**src/rtl/id_ex_stage.sv**
```systemverilog
// rtl/id_ex_stage.sv - ID/EX pipeline register with forwarding, load-use stall and bubble insertion
module id_ex_stage #(
    parameter int XLEN = 32,
    parameter int RAW  = 5
) (
    input  logic            clk_i,
    input  logic            rst_i,

    // Decode-side instruction
    input  logic            id_valid_i,
    input  logic [RAW-1:0]  id_rs1_i,
    input  logic [RAW-1:0]  id_rs2_i,
    input  logic [RAW-1:0]  id_rd_i,
    input  logic [XLEN-1:0] id_rs1_data_i,
    input  logic [XLEN-1:0] id_rs2_data_i,
    input  logic [XLEN-1:0] id_imm_i,
    input  logic            id_alusrc_i,
    input  logic [3:0]      id_aluctrl_i,
    input  logic            id_regwrite_i,
    input  logic            id_memread_i,
    input  logic            id_memwrite_i,
    input  logic            id_memtoreg_i,
    input  logic            id_branch_i,

    // Taken branch / jump resolved in EX
    input  logic            flush_i,

    // EX/MEM writer
    input  logic            exmem_regwrite_i,
    input  logic [RAW-1:0]  exmem_rd_i,
    input  logic [XLEN-1:0] exmem_result_i,

    // MEM/WB writer (also the register-file write port)
    input  logic            memwb_regwrite_i,
    input  logic [RAW-1:0]  memwb_rd_i,
    input  logic [XLEN-1:0] memwb_data_i,

    // Hazard and EX-side outputs
    output logic            stall_o,
    output logic            ex_valid_o,
    output logic [XLEN-1:0] data1_o,
    output logic [XLEN-1:0] data2_o,
    output logic [3:0]      aluctrl_o,
    output logic [XLEN-1:0] ex_store_data_o,
    output logic [RAW-1:0]  ex_rd_o,
    output logic            ex_regwrite_o,
    output logic            ex_memread_o,
    output logic            ex_memwrite_o,
    output logic            ex_memtoreg_o,
    output logic            ex_branch_o
);

    // ------------------------------------------------------------------
    // EX register bank
    // ------------------------------------------------------------------
    logic            ex_valid;
    logic [RAW-1:0]  ex_rs1_idx;
    logic [RAW-1:0]  ex_rs2_idx;
    logic [RAW-1:0]  ex_rd;
    logic [XLEN-1:0] ex_rs1_val;
    logic [XLEN-1:0] ex_rs2_val;
    logic [XLEN-1:0] ex_imm;
    logic            ex_alusrc;
    logic [3:0]      ex_aluctrl;
    logic            ex_regwrite;
    logic            ex_memread;
    logic            ex_memwrite;
    logic            ex_memtoreg;
    logic            ex_branch;

    // ------------------------------------------------------------------
    // Combinational hazard / bypass / forwarding signals
    // ------------------------------------------------------------------
    logic            rs1_hit;
    logic            rs2_hit;
    logic            hazard;
    logic            stall;
    logic            bubble;

    logic            id_byp1;
    logic            id_byp2;
    logic [XLEN-1:0] id_rs1_val;
    logic [XLEN-1:0] id_rs2_val;

    logic            ex1_from_exmem;
    logic            ex1_from_memwb;
    logic            ex2_from_exmem;
    logic            ex2_from_memwb;
    logic [XLEN-1:0] fwd1;
    logic [XLEN-1:0] fwd2;

    // Load-use detection: a load in EX whose destination is read in ID.
    // x0 never creates a dependency.
    always_comb begin
        rs1_hit = (id_rs1_i == ex_rd);
        rs2_hit = (id_rs2_i == ex_rd);
        hazard  = ex_valid && ex_memread && (ex_rd != '0) && id_valid_i
                  && (rs1_hit || rs2_hit);
        // A flushed ID instruction is dead, so it must not hold the front end.
        stall   = hazard && !flush_i;
        bubble  = flush_i || stall || !id_valid_i;
    end

    // Register-file write bypass into the captured operands: the register file
    // has no internal write-through, so a same-cycle MEM/WB write is picked up here.
    always_comb begin
        id_byp1    = memwb_regwrite_i && (memwb_rd_i != '0) && (memwb_rd_i == id_rs1_i);
        id_byp2    = memwb_regwrite_i && (memwb_rd_i != '0) && (memwb_rd_i == id_rs2_i);
        id_rs1_val = id_byp1 ? memwb_data_i : id_rs1_data_i;
        id_rs2_val = id_byp2 ? memwb_data_i : id_rs2_data_i;
    end

    // Capture decode into EX, or load a full bubble (all fields zero, ALU op ADD).
    always_ff @(posedge clk_i) begin
        if (rst_i || bubble) begin
            ex_valid    <= 1'b0;
            ex_rs1_idx  <= '0;
            ex_rs2_idx  <= '0;
            ex_rd       <= '0;
            ex_rs1_val  <= '0;
            ex_rs2_val  <= '0;
            ex_imm      <= '0;
            ex_alusrc   <= 1'b0;
            ex_aluctrl  <= 4'b0000;
            ex_regwrite <= 1'b0;
            ex_memread  <= 1'b0;
            ex_memwrite <= 1'b0;
            ex_memtoreg <= 1'b0;
            ex_branch   <= 1'b0;
        end else begin
            ex_valid    <= id_valid_i;
            ex_rs1_idx  <= id_rs1_i;
            ex_rs2_idx  <= id_rs2_i;
            ex_rd       <= id_rd_i;
            ex_rs1_val  <= id_rs1_val;
            ex_rs2_val  <= id_rs2_val;
            ex_imm      <= id_imm_i;
            ex_alusrc   <= id_alusrc_i;
            ex_aluctrl  <= id_aluctrl_i;
            ex_regwrite <= id_regwrite_i;
            ex_memread  <= id_memread_i;
            ex_memwrite <= id_memwrite_i;
            ex_memtoreg <= id_memtoreg_i;
            ex_branch   <= id_branch_i;
        end
    end

    // Operand forwarding: EX/MEM is the younger result and wins over MEM/WB.
    always_comb begin
        ex1_from_exmem = exmem_regwrite_i && (exmem_rd_i != '0) && (exmem_rd_i == ex_rs1_idx);
        ex1_from_memwb = memwb_regwrite_i && (memwb_rd_i != '0) && (memwb_rd_i == ex_rs1_idx);
        ex2_from_exmem = exmem_regwrite_i && (exmem_rd_i != '0) && (exmem_rd_i == ex_rs2_idx);
        ex2_from_memwb = memwb_regwrite_i && (memwb_rd_i != '0) && (memwb_rd_i == ex_rs2_idx);

        if (ex1_from_exmem)      fwd1 = exmem_result_i;
        else if (ex1_from_memwb) fwd1 = memwb_data_i;
        else                     fwd1 = ex_rs1_val;

        if (ex2_from_exmem)      fwd2 = exmem_result_i;
        else if (ex2_from_memwb) fwd2 = memwb_data_i;
        else                     fwd2 = ex_rs2_val;
    end

    // Output drive: operand 2 selects the immediate; store data is always rs2.
    always_comb begin
        stall_o         = stall;
        ex_valid_o      = ex_valid;
        data1_o         = fwd1;
        data2_o         = ex_alusrc ? ex_imm : fwd2;
        ex_store_data_o = fwd2;
        aluctrl_o       = ex_aluctrl;
        ex_rd_o         = ex_rd;
        ex_regwrite_o   = ex_regwrite;
        ex_memread_o    = ex_memread;
        ex_memwrite_o   = ex_memwrite;
        ex_memtoreg_o   = ex_memtoreg;
        ex_branch_o     = ex_branch;
    end

endmodule

```
**config.mk**
```make
export PLATFORM = asap7
export DESIGN_NAME = id_ex_stage
export DESIGN_NICKNAME = d
export VERILOG_FILES = /design/src/rtl/id_ex_stage.sv
export SDC_FILE = /design/constraint.sdc
export NUM_CORES = 1
export LEC_CHECK = 0
export ABC_AREA = 1
export BUFFER_PORTS_ARGS = -buffer_cell BUFx2_ASAP7_75t_R
export CAP_MARGIN = 20
export CORE_ASPECT_RATIO = 0.6
export CORE_MARGIN = 1
export CORE_UTILIZATION = 57
export CORNER = TC
export DETAILED_ROUTE_END_ITERATION = 8
export GPL_TIMING_DRIVEN = 0
export PLACE_DENSITY = 0.88
export SLEW_MARGIN = 20
export SYNTH_ARGS = -nofsm -noshare
export SYNTH_HDL_FRONTEND = slang
export SYNTH_SLANG_ARGS = --single-unit
```
**constraint.sdc**
```tcl
# times in ps, capacitances in fF
create_clock -name clk_i -period 720 [get_ports clk_i]
set_input_delay 36 -clock clk_i [delete_from_list [all_inputs] [get_ports clk_i]]
set_output_delay 36 -clock clk_i [all_outputs]
set_load 3 [all_outputs]
```
### After elaboration in Yosys (flattened, before gate mapping)

Index checks and enable logic that the tools add are counted.

* add/sub/neg operators: 0
* equality and inequality tests: 8
* bitwise gates (word level): 0
* mux-type cells: 7
* magnitude comparators: 0
* reductions and logical operators: 22
* shifts and indexed selects: 0
* divide/modulo/power cells: 0
* multiply operators: 0

Operator list (number)
* $mux W32: 7
* $eq A5 B5 Y1: 8
* $reduce_bool A5 Y1: 3
* $logic_and A1 B1 Y1: 13
* $logic_or A1 B1 Y1: 4
* $logic_not A1 Y1: 2

* ROM bits: 0
* input bits: 201
* flip-flop bits (word level): 122
* output and inout port bits: 112
* memory bits (writable): 0
* bits in latches: 0
* word-level logic and storage cells: 51
* memories kept: 0

### Longest topological paths before layout

Gate-level depths: netlist (run 1).

* depth in word-level cells: 8
* mapped depth: 8
* depth with buffers taken out: 7

### Least setup slack after synthesis (run 1)

OpenSTA, ideal clock, no wires.

* path type: register -> output
* start point: reg ex_rs2_idx[3]
* end point: out data2_o[10]
* data arrival time: 255.3 ps
* cell stages (with the launch flop): 9
* slack: 428.7 ps
* cells stage by stage: DFFHQNx1 -> XNOR2x2 -> NOR3x1 -> NAND3x2 -> INVx1 -> BUFx2 -> NAND2x1 -> OAI21x1 -> AOI21x1

* word-level cells in the longest chain between the ends: 5
* elaborated cells between the ends (all ways): 7
* classes of those cells: eq/ne: 2; mux: 3; reduce/logical: 2

Ends and longest elaborated chain
* from (decl): RTL line 58 `logic [RAW-1:0] ex_rs2_idx;`
* from (signal assigned): RTL line 133 `ex_rs2_idx <= id_rs2_i;`
* $eq A5 B5 Y1: RTL line 153 `ex2_from_memwb = memwb_regwrite_i && (memwb_rd_i != '0) && (memwb_rd_i == ex_rs2_idx);`
* $logic_and A1 B1 Y1: RTL line 153
* $mux W32: RTL line 160 `else if (ex2_from_memwb) fwd2 = memwb_data_i;`
* $mux W32 *: RTL line 159 `if (ex2_from_exmem) fwd2 = exmem_result_i;`
* $mux W32 *: RTL line 169 `data2_o = ex_alusrc ? ex_imm : fwd2;`
* to (decl): RTL line 42 `output logic [XLEN-1:0] data2_o,`

Every way passes the cells marked *; elsewhere a longest branch is shown, timed or not.

### Worst setup path in the final report (run 1)

* start point: reg ex_rs2_idx[1]
* end point: out data2_o[18]

Same word-level chain as after synthesis.

==> metrics, run 1 <==
status=complete, no violations; WHS=4.367 ps; H-tree lvl count=4; area of the multi-input gates=69.60 µm²; post-CTS resize count=0; cts bufs inserted=17; Max Root-Sink Buffers=2; Power Internal=414.7 µW; Pleak=0.1579 µW; Yosys top cell area share=29.43%; Final Max Slew Viols=0; VDD IR-drop max=1.925 mV; CP Launch Type=register; IO Port Bufs=309; hpwl dp=2.505 mm; setup TNS=0 ps; Synth-to-Final Area Change=35.67%; Yosys top cell by area=DFFHQNx1; synthesized area per cell=0.1203 µm²; Worst-path clk slew=16 ps; switching share of power=27.98%; CP Max Fanout=10; Mapped Nets=1206; RePlAce Congestion=0.5654; Slew @ Worst Pin=125.9 ps; Clk pwr share=38.8%; number of global-route vias before repair=10470; post-layout power=576.0 µW; fill count=865; Synth cell types=28; FMAX=2.291 GHz; full die area=276.2 µm²; Reg power frac=36.5%; Hold Crit Class=input port to register; largest net degree at the start of global routing=17; Worst Setup End Kind=primary output; Root Driver=BUFx4; Arr. time, crit path=400 ps; Post-CTS Hold Buffers=178; Ys Warns=1; Final Cell Area=164.0 µm²; RSZ-0062 raised after global routing=no; Tmin final=436.4 ps; period utilization=60.62%; Rows=41; FF-to-FF path depth=8; via count=10732; # Max-Cap Violations=0; CORE AREA=207.4 µm²; first-pass GRT wire length=5.466 mm; Synth Instances=1005; Post-DRT Antenna Nets=0; share of cells above drive strength 1=52.76%; Final Setup Violations=0; WHS Path Cells=4; DIE WIDTH=20.80 µm; placed inst area=145.8 µm²; Tot GR Track Use=15.86%; PD cells=3512 nW/µm²; Pre-Repair DR Iteration Count=4; Final #Nets=1712; Slew headroom=60.64%; postcts setup bufs=0; DR iter-0 viols=114; FF+latch count, synth=122; DRC Markers=0; GR Overflow Total=0; Switch Pwr=161.2 µW; Final WS setup=283.6 ps; Via density=6.682; CTS tree=done; Skew-Pair Late Insertion Delay=85 ps; Starting Density=58.27%; CP required=684 ps; Comb power frac=24.6%; Worst Clk Skew=5.714 ps; final WL=3.610 mm; Setup CP Type=register to primary output; Synth Cell Area=120.9 µm²; endpoints failing hold=0; WL/cell=2.248 µm; die height=13.28 µm; Place WS=376.9 ps; Synth area leaders=DFFHQNx1 29%, NOR2x2 9.7%, AOI21x1 9.5%; diode count=0; sequential area share after synthesis=29.43%; Storage cell area=35.58 µm²; Clock Sinks=122; IO Pins=313
## critical path, cell delays in order (launching register included)
cell and delay [ps]:
DFFHQNx1 60, XNOR2x2 35, NOR3x1 20, NAND3x2 31, INVx1 30, BUFx2 47
NAND2x1 25, OAI21x1 21, AOI21x1 14, BUFx2 26
## kinds of logic after synthesis
kind of cell / synth area share, %
buffers and inverters: 12.98
xor gates and xnor gates: 5.308
DFF: 29.43
AOI/OAI and AO/OA: 25.07
and+or+nand+nor: 27.21
## metal layers
metal	routed length (µm)	part of all wire, %	global-route usage, %
M2	1228	34	34.66
M3	1675	46	31.29
M4	545	15	6.962
M5	161	4.5	4.714
M6	0	0	0
M7	0	0	0
## synth_stat cells
library cell and n:
OR4x1 2, BUFx2 38, AND2x2 2, INVx2 1, BUFx4f 1, OA21x2 64, XOR2x2 14, AND3x1 5
AOI22x1 32, BUFx3 13, AND4x1 2, NAND3x2 1, BUFx4 1, DFFHQNx1 122, OR2x2 33, XNOR2x2 26
OR3x1 1, BUFx12f 8, OAI21x1 65, NAND3x1 3, NAND2x1 97, AOI21x1 98, NOR2x1 82, AO21x1 1
BUFx6f 3, INVx1 205, NOR2x2 80, NOR3x1 5
## power groups by stage
stage | Clock [µW] | Combinational, µW | Sequential [µW]
2_1_floorplan | 0 | 82.8 | 216
3_3_place_gp | 0 | 122 | 216
3_5_place_dp | 0 | 123 | 216
4_1_cts | 223 | 140 | 211
5_1_grt | 230 | 147 | 211
6_report | 224 | 142 | 210
## area by class of cell
| type | count | area share [%] |
|---|---|---|
| multi-input combinational | 613 | 42.45 |
| sequential | 122 | 21.69 |
| timing repair buffer | 487 | 21.65 |
| inverter | 206 | 5.504 |
| buffer | 64 | 4.063 |
| clock buffer | 28 | 3.005 |
| tap | 82 | 1.458 |
| clock inverter | 4 | 0.1778 |
## flip-flops by register name (all words and copies together), names as in the netlist, 4 cells and up
register	flops
ex_rs1_idx	5
ex_rs2_idx	5
ex_rs1_val	32
aluctrl_o	4
ex_rd_o	5
ex_rs2_val	32
ex_imm	32
## final timing paths
path	from	to	slack (ps)
min reg2reg	ex_rd_o[4]	ex_rs1_val[7]	163
min	memwb_data_i[23]	ex_rs1_val[23]	4
max	ex_rs2_idx[1]	data2_o[18]	284
max reg2reg	ex_rd_o[2]	ex_imm[6]	404
## layout by cell type, fill, tap and decap left out, types with 5 or more instances in the layout
cell,n
AOI21x1,98
BUFx2,530
XOR2x2,14
OA21x2,64
BUFx12f,8
NOR3x1,5
AND3x1,5
OAI21x1,65
OR2x2,33
DFFHQNx1,122
NAND2x1,97
NOR2x2,80
INVx1,205
AOI22x1,32
NOR2x1,82
BUFx3,13
XNOR2x2,26
BUFx10,18
## stage by stage
step	std cells	util (%)
6_report	1606	79.05
5_1_grt	1606	79.05
4_1_cts	1606	79.05
3_5_place_dp	1396	70.28
3_3_place_gp	1396	70.28
2_1_floorplan	1005	-
Power figures use the tool's default switching activity.
==> inputs of run 2 (changes only) <==
--- a/config.mk
+++ b/config.mk
@@ -10,11 +10,11 @@
 export CAP_MARGIN = 20
 export CORE_ASPECT_RATIO = 0.6
 export CORE_MARGIN = 1
-export CORE_UTILIZATION = 57
+export CORE_UTILIZATION = 48
 export CORNER = TC
 export DETAILED_ROUTE_END_ITERATION = 8
 export GPL_TIMING_DRIVEN = 0
-export PLACE_DENSITY = 0.88
+export PLACE_DENSITY = 0.8
 export SLEW_MARGIN = 20
 export SYNTH_ARGS = -nofsm -noshare
 export SYNTH_HDL_FRONTEND = slang
==> constraint.sdc (replaced) <==
# times in ps, capacitances in fF
create_clock -name clk_i -period 394 [get_ports clk_i]
set_input_delay 19.7 -clock clk_i [delete_from_list [all_inputs] [get_ports clk_i]]
set_output_delay 19.7 -clock clk_i [all_outputs]
set_load 3 [all_outputs]
==> metrics, run 2 (same netlist as run 1, synthesis figures left out) <==
Starting Density=48.74%; Slew headroom=58.03%; Final Setup Violations=0; FF-to-FF End=ex_imm[4]; first-pass GRT wire length=5.697 mm; switching share of power=27.60%; RSZ-0062 raised after global routing=yes; Comb power frac=26.3%; Worst Setup End Kind=primary output; Pre-Repair DR Iteration Count=4; Power Internal=831.8 µW; full die area=321.4 µm²; DRC Markers=0; Hold Crit Class=input port to register; hpwl dp=2.621 mm; Max Root-Sink Buffers=2; number of global-route vias before repair=11015; Reg power frac=33.4%; CORE AREA=248.0 µm²; Pleak=0.1861 µW; Critical-path top delay cell=DFFHQNx1; PD cells=6223 nW/µm²; FF-to-FF path depth=9; Arr. time, crit path=366 ps; via count=12031; die height=14.29 µm; commonest non-fill, non-tap cell in the layout=BUFx2; Skew-Pair Late Insertion Delay=85 ps; Rows=45; Via density=6.521; Final Util=74.47%; period utilization=97.84%; post-layout power=1149 µW; fill count=1054; status=complete, no violations; biggest regs=ex_imm: 32 flops, ex_rs1_val: 32 flops, ex_rs2_val: 32 flops; Worst Path Buf+Inv=3; Critical Path End=data1_o[1]; Root Driver=BUFx4; VDD IR-drop max=3.470 mV; cts bufs inserted=17; GR Overflow Total=0; Tot GR Track Use=14.21%; diode count=0; IO Port Bufs=309; Synth-to-Final Area Change=52.80%; most frequent cells in the layout=715 x BUFx2, 204 x INVx1, 122 x DFFHQNx1; Tmin final=385.5 ps; # Max-Cap Violations=0; Clk pwr share=40.2%; H-tree lvl count=4; endpoints failing hold=0; CP max stage delay=59 ps; Post-DRT Antenna Nets=0; DR iter-0 viols=97; Slew @ Worst Pin=134.3 ps; CP Max Fanout=10; CP required=374 ps; final WL=4.070 mm; CP Depth=7; largest net degree at the start of global routing=17; most used cell, CP=AND3x1; Worst-path clk slew=15 ps; CP Launch Type=register; critical-path cell list=XOR2x2 -> AND3x1 -> AND3x1 -> BUFx4f -> BUFx3 -> AOI22x1 -> BUFx2; Setup CP Type=register to primary output; Final Max Slew Viols=0; Final #Nets=1943; Largest delay share family, worst path=buffers and inverters; Clock Sinks=122; share of cells above drive strength 1=59.43%; r2r setup slk=68 ps; WL/cell=2.206 µm; reg2reg start=ex_rd_o[0]; CTS tree=done; Worst Clk Skew=4.985 ps; IO Pins=313; RePlAce Congestion=0.5815; Switch Pwr=317.2 µW; crit path from=ex_rs1_idx[1]; DIE WIDTH=22.49 µm; FMAX=2.594 GHz
[run 2: layout make-up]
type,instances,area (µm²),share of cell area [%]
clock buffers,26,5.511,2.984
clock inverters,6,0.4666,0.2526
repair buffers,718,52.66,28.52
inverters,206,9.069,4.910
multi-input cells,613,70.14,37.98
flip-flops and latches,122,35.58,19.26
plain buffers,64,8.631,4.674
well taps,90,2.624,1.421
[run 2: worst reg2reg max path, stage by stage (launching register included)]
cell and delay (ps):
DFFHQNx1 67, XOR2x2 41, AND4x1 33, NAND2x1 9, AND2x2 25, OAI21x1 30, BUFx6f 43, BUFx12f 36
NOR2x2 16, BUFx2 19
[run 2: worst min path at each step]
stage | slack (ps) | from | end | cells after the start
finish | 4 | id_imm_i[17] | ex_imm[17] | 6
global route | 0.8 | id_imm_i[17] | ex_imm[17] | 6
CTS | -26 | id_rs1_data_i[2] | ex_rs1_val[2] | 4
detailed placement | 43 | id_branch_i | ex_branch_o | 3
global placement | 43 | id_branch_i | ex_branch_o | 3
floorplan | 25 | id_aluctrl_i[3] | aluctrl_o[3] | 2
[run 2: layer usage]
layer  global-route usage, %  share of wire (%)  up-vias  wire length, µm
M7                         0                  0        -                0
M4                     6.285                 14      234              550
M1                         -                  -     4543                -
M3                     27.38                 47     1062             1926
M6                         0                  0        0                0
M2                     30.41                 33     6190             1357
M5                     5.357                5.8        2              236
[run 2: repair_timing]
| action | CTS | global route |
|---|---|---|
| pin swaps | 1 | 7 |
| endpoints found under the hold margin | 121 | 39 |
| hold buffers | 289 | 112 |
| gates resized for setup | 34 | 51 |
| endpoints found under the setup margin | 92 | 88 |
| setup buffers | 1 | 6 |
| gates cloned | 0 | 1 |
[run 2: power by group through the flow]
stage	combinational [µW]	clock [µW]	sequential, µW
final	303	462	384
after global routing	313	474	384
after CTS	273	462	384
after detailed placement	226	0	395
after global placement	224	0	395
after floorplan	151	0	395
[run 2: through the flow]
stage,setup WS (ps),hold WS [ps],TNS [ps],area [µm²],instances
after floorplan,119.0,24.93,0,120.9,1005
after global placement,60.54,42.72,0,146.0,1404
after detailed placement,63.78,43.09,0,146.0,1404
after CTS,0.2029,-25.75,0,174.0,1726
after global routing,-3.797,0.8472,-45.32,184.7,1845
final,8.504,3.882,0,184.7,1845
==> inputs of run 3 (changes only) <==
--- a/config.mk
+++ b/config.mk
@@ -12,6 +12,7 @@
 export CORE_MARGIN = 1
 export CORE_UTILIZATION = 48
 export CORNER = TC
+export CTS_BUF_LIST = BUFx16f_ASAP7_75t_R
 export DETAILED_ROUTE_END_ITERATION = 8
 export GPL_TIMING_DRIVEN = 0
 export PLACE_DENSITY = 0.8
@@ -19,3 +20,4 @@
 export SYNTH_ARGS = -nofsm -noshare
 export SYNTH_HDL_FRONTEND = slang
 export SYNTH_SLANG_ARGS = --single-unit
+export TNS_END_PERCENT = 30
==> metrics, run 3 (same netlist as run 1, synthesis figures left out) <==
endpoints failing hold=0; Final #Nets=1653; VDD IR-drop max=3.476 mV; share of cells above drive strength 1=50.85%; Worst Setup End Kind=primary output; via count=10257; DIE WIDTH=22.49 µm; postcts setup bufs=0; DR iter-0 viols=89; Tmin final=375.2 ps; status=complete, no violations; Post-DRT Antenna Nets=0; Max Root-Sink Buffers=2; reg2reg start=ex_rd_o[0]; Pleak=0.1581 µW; CP Launch Type=register; Worst Clk Skew=7.428 ps; Setup CP Type=register to primary output; RSZ-0062 raised after global routing=no; FF-to-FF End=ex_rs2_val[7]; # Max-Cap Violations=0; IO Port Bufs=309; cts bufs inserted=17; Arr. time, crit path=355 ps; WL/cell=2.190 µm; CP required=374 ps; Worst Hold Path EP=ex_rs1_val[11]; number of global-route vias before repair=9968; Tot GR Track Use=12.96%; CP Max Fanout=10; WHS Path Cells=4; Hold Crit Class=input port to register; Min-Delay Startpoint=id_rs1_data_i[11]; CORE AREA=248.0 µm²; PD cells=7249 nW/µm²; period utilization=95.22%; Storage cell area=35.58 µm²; final WL=3.405 mm; Starting Density=48.74%; hpwl dp=2.621 mm; Clock Sinks=122; WHS=2.065 ps; die height=14.29 µm; Final Max Slew Viols=0; post-layout power=1175 µW; final std cells w/o fill=1555; diode count=0; FMAX=2.665 GHz; Pre-Repair DR Iteration Count=4; fill count=1204; Rows=45; H-tree lvl count=4; Synth-to-Final Area Change=34.08%; setup TNS=0 ps; RePlAce Congestion=0.5815; Skew-Pair Late Insertion Delay=61 ps; Slew @ Worst Pin=132.1 ps; GR Overflow Total=0; area of the multi-input gates=69.60 µm²; first-pass GRT wire length=5.206 mm; FF-to-FF path depth=8; placed cell count=1404; Slew headroom=58.72%; Via density=6.596; Worst-path clk slew=13 ps; commonest non-fill, non-tap cell in the layout=BUFx2; largest net degree at the start of global routing=17; IO Pins=313; Final Setup Violations=0; biggest regs=ex_imm: 32 flops, ex_rs1_val: 32 flops, ex_rs2_val: 32 flops; r2r setup slk=88 ps; CTS tree=done; most frequent cells in the layout=457 x BUFx2, 205 x INVx1, 122 x DFFHQNx1; Root Driver=BUFx16f; full die area=321.4 µm²; DRC Markers=0
[run 3: power breakdown]
part / total [µW] / internal [µW] / switching [µW]
clock network: 542 / 355 / 187
logic: 247 / 117 / 129
registers: 386 / 382 / 4.24
total: 1170 / 854 / 321
[run 3: metal layers]
layer / GRT usage (%) / vias to the layer above / wire (µm)
M1: - / 3964 / -
M2: 29.87 / 5341 / 1297
M3: 23.22 / 753 / 1453
M4: 5.417 / 195 / 450
M5: 5.118 / 2 / 203
M6: 0 / 2 / 0
M7: 0 / - / 0
[run 3: worst max-delay path by stage]
stage | startpoint | end
2_1_floorplan | ex_rs2_idx[3] | data2_o[10]
3_3_place_gp | ex_rs2_idx[3] | data2_o[16]
3_5_place_dp | ex_rs2_idx[3] | data2_o[23]
4_1_cts | ex_rs1_idx[1] | data1_o[8]
5_1_grt | ex_rs2_idx[3] | data2_o[28]
6_report | ex_rs2_idx[3] | data2_o[7]
[run 3: stage by stage]
step | instance area (µm²) | setup WS [ps] | util, %
final | 162.1 | 18.82 | 65.34
after global routing | 162.1 | 5.070 | 65.34
after CTS | 162.0 | 5.803 | 65.30
after detailed placement | 146.0 | 63.78 | 58.88
after global placement | 146.0 | 60.54 | 58.88
after floorplan | 120.9 | 119.0 | -
[run 3: what timing repair did]
action / 4_1_cts / 5_1_grt
endpoints found under the setup margin: 19 / 46
hold buffers: 119 / 0
gates resized for setup: 3 / 7
gates cloned: 0 / 0
hold endpoints to repair: 75 / 0
[run 3: critical path, stage by stage (launching register included)]
cell and delay [ps]:
DFFHQNx1 59, XNOR2x2 35, NOR3x1 21, NAND3x2 31
INVx2 23, BUFx3 36, NAND2x1 23, OAI21x1 18
AOI21x1 15, BUFx2 26
[run 3: area by class of cell]
class | count | share of cell area, %
Buffer | 64 | 4.193
Timing Repair Buffer | 428 | 19.25
Sequential cell | 122 | 21.95
Multi-Input combinational cell | 613 | 42.95
Tap cell | 90 | 1.619
Clock buffer | 20 | 3.959
Inverter | 206 | 5.578
Clock inverter | 12 | 0.4948
